## config.mk

```make
export PLATFORM = asap7
export DESIGN_NAME = regfile_scoreboard
export DESIGN_NICKNAME = d
export VERILOG_FILES = /design/src/rtl/regfile_scoreboard.sv
export SDC_FILE = /design/constraint.sdc
export NUM_CORES = 2
export LEC_CHECK = 0
export BUFFER_PORTS_ARGS = -buffer_cell BUFx3_ASAP7_75t_R
export CORE_MARGIN = 1.5
export CORE_UTILIZATION = 60
export CORNER = TC
export DETAILED_ROUTE_END_ITERATION = 10
export GPL_TIMING_DRIVEN = 0
export PLACE_DENSITY = 0.82
export SYNTH_ARGS = -nofsm -noshare
export SYNTH_HDL_FRONTEND = slang
export SYNTH_SLANG_ARGS = --single-unit
```

## constraint.sdc

```tcl
# times in ps, capacitances in fF
create_clock -name clk -period 10710 [get_ports clk]
set_input_delay 2677.5 -clock clk [delete_from_list [all_inputs] [get_ports clk]]
set_output_delay 2677.5 -clock clk [all_outputs]
set_load 0.5 [all_outputs]
```

## src/rtl/regfile_scoreboard.sv

```systemverilog
// Integer register file with optional writeback-to-read bypass and a per-register
// pending-write scoreboard fed by the issue handshake and retired by writeback.
module regfile_scoreboard #(
    parameter int                 DWIDTH  = 32,
    parameter int                 NREGS   = 32,
    parameter int                 AWIDTH  = $clog2(NREGS),
    parameter logic [DWIDTH-1:0]  SP_INIT = 32'h0110_0000,
    parameter int                 BYPASS  = 1,
    parameter int                 CNTW    = 2
) (
    input  logic              clk,
    input  logic              rst,
    input  logic [AWIDTH-1:0] rs1_i,
    input  logic [AWIDTH-1:0] rs2_i,
    output logic [DWIDTH-1:0] rs1data_o,
    output logic [DWIDTH-1:0] rs2data_o,
    output logic              rs1_busy_o,
    output logic              rs2_busy_o,
    input  logic              issue_valid_i,
    input  logic [AWIDTH-1:0] issue_rd_i,
    output logic              issue_ready_o,
    input  logic [AWIDTH-1:0] rd_i,
    input  logic [DWIDTH-1:0] datawb_i,
    input  logic              regwren_i,
    output logic              wb_err_o
);

    logic [DWIDTH-1:0] regs_q [NREGS];
    logic [DWIDTH-1:0] regs_d [NREGS];
    logic [CNTW-1:0]   cnt_q  [NREGS];
    logic [CNTW-1:0]   cnt_d  [NREGS];
    logic              wb_err_q, wb_err_d;

    logic wb_en;
    logic issue_acc;
    logic rs1_wb_hit, rs2_wb_hit;

    assign wb_en     = regwren_i && (rd_i != '0);
    assign issue_acc = issue_valid_i && issue_ready_o;

    // Bypass hits only matter for non-zero addresses; x0 is handled separately.
    assign rs1_wb_hit = (BYPASS != 0) && wb_en && (rd_i == rs1_i);
    assign rs2_wb_hit = (BYPASS != 0) && wb_en && (rd_i == rs2_i);

    always_comb begin
        rs1data_o  = '0;
        rs2data_o  = '0;
        rs1_busy_o = 1'b0;
        rs2_busy_o = 1'b0;
        if (rs1_i != '0) begin
            rs1data_o  = rs1_wb_hit ? datawb_i : regs_q[rs1_i];
            // A retiring writeback removes one pending write from the visible count.
            rs1_busy_o = rs1_wb_hit ? (cnt_q[rs1_i] > CNTW'(1)) : (cnt_q[rs1_i] != '0);
        end
        if (rs2_i != '0) begin
            rs2data_o  = rs2_wb_hit ? datawb_i : regs_q[rs2_i];
            rs2_busy_o = rs2_wb_hit ? (cnt_q[rs2_i] > CNTW'(1)) : (cnt_q[rs2_i] != '0);
        end
    end

    always_comb begin
        issue_ready_o = 1'b1;
        if ((issue_rd_i != '0) && (cnt_q[issue_rd_i] == '1) &&
            !(regwren_i && (rd_i == issue_rd_i))) begin
            issue_ready_o = 1'b0;
        end
    end

    always_comb begin
        for (int r = 0; r < NREGS; r++) begin
            regs_d[r] = regs_q[r];
        end
        if (wb_en) begin
            regs_d[rd_i] = datawb_i;
        end
    end

    always_comb begin
        logic inc, hit, dec;
        inc      = 1'b0;
        hit      = 1'b0;
        dec      = 1'b0;
        wb_err_d = wb_err_q;
        cnt_d[0] = '0;
        for (int r = 1; r < NREGS; r++) begin
            inc = issue_acc && (issue_rd_i == AWIDTH'(r));
            hit = wb_en && (rd_i == AWIDTH'(r));
            // A same-cycle issue counts first, so it can cancel a writeback to an idle register.
            dec = hit && ((cnt_q[r] != '0) || inc);
            if (hit && (cnt_q[r] == '0) && !inc) begin
                wb_err_d = 1'b1;
            end
            if (inc && !dec) begin
                cnt_d[r] = cnt_q[r] + CNTW'(1);
            end else if (dec && !inc) begin
                cnt_d[r] = cnt_q[r] - CNTW'(1);
            end else begin
                cnt_d[r] = cnt_q[r];
            end
        end
    end

    always_ff @(posedge clk or posedge rst) begin
        if (rst) begin
            for (int r = 0; r < NREGS; r++) begin
                regs_q[r] <= (r == 2) ? SP_INIT : '0;
                cnt_q[r]  <= '0;
            end
            wb_err_q <= 1'b0;
        end else begin
            for (int r = 0; r < NREGS; r++) begin
                regs_q[r] <= regs_d[r];
                cnt_q[r]  <= cnt_d[r];
            end
            wb_err_q <= wb_err_d;
        end
    end

    assign wb_err_o = wb_err_q;

endmodule
```

[After elaboration in Yosys (flattened, before gate mapping)]
Index checks and enable logic that the tools add are counted.
Storage, ports and cells
  bits in registers: 1087
  bits of input ports: 56
  output and inout port bits: 68
  logic and storage cells: 742
Cells by class
  add/sub/neg operators: 62
  order comparisons: 7
  equality and inequality tests: 66
  muxes and demuxes: 120
  bitwise operators: 4
  reduce and logical (&&, ||, !) cells: 419
Operators by type and width (number)
  bitwise mux 1024 bit: 1
  binary-select mux 32 bit (select 5 bit): 2
  two-way mux 32 bit: 9
  logical AND 1 bit: 225
  demux 32 bit (select 5 bit): 1
  equality test 5 bit (second input constant): 32
  two-way mux 2 bit: 68
  nonzero test 2 bit: 64
  equality test 5 x 4 -> 1 bit (second input constant): 16
  zero test 1 bit: 63
  adder 2 x 1 -> 2 bit (second input constant): 31
  zero test 2 bit: 31
  subtractor 2 x 1 -> 2 bit (second input constant): 31
  equality test 5 x 3 -> 1 bit (second input constant): 8
  two-way mux 1 bit: 36
  logical OR 1 bit: 31
  nonzero test 31 bit: 1
  binary-select mux 2 bit (select 5 bit): 3
  >= comparator 6 bit (second input constant): 4
  NOT 5 -> 6 bit: 4
  equality test 5 x 2 -> 1 bit (second input constant): 4
  nonzero test 5 bit: 4
  equality test 5 bit: 3
  equality test 5 x 1 -> 1 bit (second input constant): 2
  other kinds (3): 4

[Logic depth before layout (Yosys ltp)]
  word-level depth: 43
  depth in mapped cells: 12
  gate-level depth less buffers: 9

[Worst setup path before layout]
No wires, ideal clock.
  path type: input to output
  from: in rs1_i[0]
  to: out rs1data_o[12]
  arrival time: 2971.2 ps
  required time: 8032.5 ps
  path slack: 5061.2 ps
  stages on the path: 10
  path buffers: 4
  cells stage by stage: BUFx2 -> BUFx2 -> BUFx2 -> BUFx2 -> NAND2x1 -> OA211x2 -> OR3x1 -> AO32x1 -> OA21x2 -> AO22x1
Between the ends
  longest elaborated chain between the ends: 6
  elaborated cells between the ends (all ways): 9
Ends and longest elaborated chain
  start: declaration: RTL line 13  | input logic [AWIDTH-1:0] rs1_i,
  NOT 5 -> 6 bit (implied by the code): RTL line 51  | rs1data_o = rs1_wb_hit ? datawb_i : regs_q[rs1_i];
  binary-select mux 32 bit (select 5 bit): RTL line 51
  two-way mux 32 bit (implied by the code) (2 in series): RTL line 51
  two-way mux 32 bit: RTL line 51
  two-way mux 32 bit *: RTL line 50  | if (rs1_i != '0) begin
  end: declaration: RTL line 15  | output logic [DWIDTH-1:0] rs1data_o,
Every way passes the cells marked *; elsewhere a longest branch is shown, timed or not. The select of a mux whose other input is x is not followed.

[Final worst setup path]
  from: in rs1_i[0]
  to: out rs1data_o[17]
The elaborated chain is that of the path after synthesis.

==> flow_metrics.env <==
export IMPL_io_pins=124
export IMPL_routedWlPerCell_um=5.44
export IMPL_ctsLongestPathBuffers=3
export IMPL_cts_setup_buffers=0
export IMPL_rows=153
export IMPL_syn_inst=8174
export IMPL_synthSimpleGateAreaFrac=0.206
export IMPL_final_hold_viol_count=0
export IMPL_max_freq_ghz=0.171
export IMPL_fin_area_mm2=0.00114
export IMPL_cp_end_kind="output port"
export IMPL_yosysWarnings=1
export IMPL_numCtsBuffers=58
export IMPL_synth_area_leaders="DFFASRHQNx1 (38%), NAND2x1 (13%), OA211x2 (12%)"
export IMPL_die_h_um=44.7
export IMPL_drt_iter0_markers=5735
export IMPL_worst_r2r_endpoint="cnt_q[43]$_DFFE_PP0P_"
export IMPL_finalPower_uw=416
export IMPL_place_ws_ps=4897
export IMPL_r2r_setup_slack_ps=10236
export IMPL_hpwl_mm=39.8
export IMPL_async_flop_share=1.00
export IMPL_hp_start="regs_q[194]$_DFFE_PP0P_"
export IMPL_placed_cell_area_mm2=0.00112
export IMPL_ys_flop_type="DFFASRHQNx1"
export IMPL_hp_class="flip-flop to flip-flop"
export IMPL_fin_ws_ps=4848
export IMPL_synth_top_area_cell="DFFASRHQNx1"
export IMPL_cts_root_buf="BUFx8"
export IMPL_syn_area_mm2=0.00104
export IMPL_cap_violations=0
export IMPL_grt_pass1_vias=82500
export IMPL_synth_compound_area_frac=0.320
export IMPL_core_region_area_mm2=0.00172
export IMPL_layout_commonest_cell="NAND2x1"
export IMPL_gp_congestion=0.940
export IMPL_die_area_mm2=0.00200
export IMPL_path_max_fanout=10
export IMPL_grt_setup_unrepaired="no"
export IMPL_htree_levels=2
export IMPL_fin_worst_skew_ps=10.1
export IMPL_ys_seq_area_frac=0.384
export IMPL_worst_ep_required_time_ps=8033
export IMPL_timing_final_crit_period_ps=5862
export IMPL_startpoint_type="input pin"
export IMPL_globalRoute_totalOverflow=0
export IMPL_post_cts_resized=0
export IMPL_maxSlewViolCount=0
export IMPL_synthXorXnorAreaFrac=0.00246
export IMPL_synth_top_area_share=0.384
export IMPL_antennaDiodeCount=0
export IMPL_r2r_start="cnt_q[59]$_DFFE_PP0P_"
export IMPL_drt_pass1_iter_count=8
export IMPL_via_count=107000
export IMPL_wirelength_mm=53.6
export IMPL_die_w_um=44.7
export IMPL_clock_latency_ps=131
export IMPL_layout_drive_gt1_share=0.371
export IMPL_outcome="completed"
export IMPL_clkSinkCount=1055
export IMPL_crit_type="input pin to output port"
export IMPL_ys_seq_elements=1055
export IMPL_whs_path_depth=2
export IMPL_cts_hold_repair_buffers=0
export IMPL_n_fill_cell=9356
export IMPL_viasPerCell=10.8
export IMPL_clkTransAtPathRegs_ps=19
export IMPL_area_growth_pct=9.71
export IMPL_grt_pass1_wl_mm=67.6
export IMPL_nNetsFinal=9477
export IMPL_yosysUniqueCellTypes=34
export IMPL_avgSynthCellArea_um2=0.127
export IMPL_numPortBuffers=113
export IMPL_p_per_area_mw_per_mm2=364
export IMPL_grtUsageTotal=0.303
export IMPL_drc=0
export IMPL_leakage_uw=0.811
export IMPL_finalSetupTns_ps=0
export IMPL_synthAdderAreaFrac=0
export IMPL_ir_drop_mv=0.207
export IMPL_hold_end="regs_q[194]$_DFFE_PP0P_"
export IMPL_cts_tree="done"
export IMPL_grt_max_degree=60
export IMPL_maxSlewHeadroom=0.477
export IMPL_worst_slew_pin_slew_ps=167
export IMPL_synth_comb_area_leader="compound AO/OA/AOI/OAI gates"
export IMPL_drtAntennaViolNets=0
export IMPL_reg2reg_depth=10
export IMPL_final_cell_mix="NAND2x1 (1552), OA21x2 (1154), DFFASRHQNx1 (1055), TIEHIx1 (1055), OA211x2 (1047)"
export IMPL_initial_utilization=0.606
export IMPL_post_route_period_util=0.547
export IMPL_setup_violations=0
export IMPL_critical_path_arrival_ps=3184
-- power by group --
part | leakage (uW) | switching [uW] | total [uW] | internal (uW)
clock | 0.0373 | 46.2 | 91.0 | 44.7
combinational | 0.578 | 82.5 | 160 | 76.8
sequential | 0.196 | 24.5 | 165 | 140
-- flip-flops by register name (all words and copies together) (netlist names) --
signal    flops
cnt_q        62
wb_err_o      1
regs_q      992
-- final cells by class --
type | instances | area, um2 | area share
Tap cell | 383 | 11.2 | 0.00977
Multi-Input combinational cell | 5601 | 550 | 0.481
Buffer | 860 | 63.1 | 0.0552
Timing Repair Buffer | 133 | 18.5 | 0.0162
Clock inverter | 24 | 3.27 | 0.00286
Inverter | 657 | 28.8 | 0.0252
Tie cell | 1055 | 46.1 | 0.0404
Sequential cell | 1055 | 400 | 0.350
Clock buffer | 84 | 22.1 | 0.0193
-- cells by family after synthesis --
logic type,Yosys count
compound gates,3144
flops,1055
other cells,1
xor+xnor,16
buf+inv,1517
simple gates,2441
-- metal layers --
layer | track usage | routed length (um) | part of all wire | vias up
M2 | 0.516 | 10200 | 0.19 | 52100
M6 | 0.0458 | 2270 | 0.042 | 193
M3 | 0.489 | 19900 | 0.37 | 17400
M1 | - | - | - | 29600
M4 | 0.274 | 13600 | 0.25 | 5693
M5 | 0.230 | 7260 | 0.14 | 1788
M7 | 0.00620 | 222 | 0.0041 | -
-- critical path, stage by stage --
cell     delay [ps]
BUFx2            33
BUFx2            52
BUFx2            66
BUFx2            83
NAND2x1          18
OA211x2          41
OR3x1            42
AND3x1           24
OR3x1            37
AO22x1           46
BUFx3            28
-- stage by stage --
| step | hold slack [ps] | cells | utilization |
|---|---|---|---|
| 6_report | 75.3 | 9852 | 0.665 |
| 5_1_grt | 76.2 | 9852 | 0.665 |
| 4_1_cts | 74.2 | 9852 | 0.665 |
| 3_5_place_dp | 74.2 | 9744 | 0.650 |
| 3_3_place_gp | 74.2 | 9724 | 0.645 |
| 2_1_floorplan | 71.5 | 9228 | - |
-- worst max-delay path by stage --
stage                         endpoint     start  slack (ps)
2_1_floorplan  regs_q[948]$_DFFE_PP1P_       rst        4037
3_3_place_gp   regs_q[952]$_DFFE_PP1P_       rst        2720
5_1_grt                  rs1data_o[17]  rs1_i[0]        4884
3_5_place_dp             rs1data_o[17]  rs1_i[0]        4897
6_report                 rs1data_o[17]  rs1_i[0]        4848
4_1_cts                  rs1data_o[17]  rs1_i[0]        4896
-- cell usage after synthesis, types with 11 or more instances --
| library cell | instances |
|---|---|
| AND2x2 | 72 |
| AND3x1 | 197 |
| AO21x1 | 617 |
| AO221x1 | 18 |
| AO32x1 | 57 |
| AOI21x1 | 43 |
| BUFx2 | 849 |
| DFFASRHQNx1 | 1055 |
| INVx1 | 656 |
| NAND2x1 | 1552 |
| NOR2x1 | 26 |
| OA211x2 | 1047 |
| OA21x2 | 1154 |
| OAI21x1 | 187 |
| OR2x2 | 110 |
| OR3x1 | 461 |
| OR4x1 | 11 |
| XOR2x2 | 13 |
Note: power is estimated with default switching activity, not from simulation.
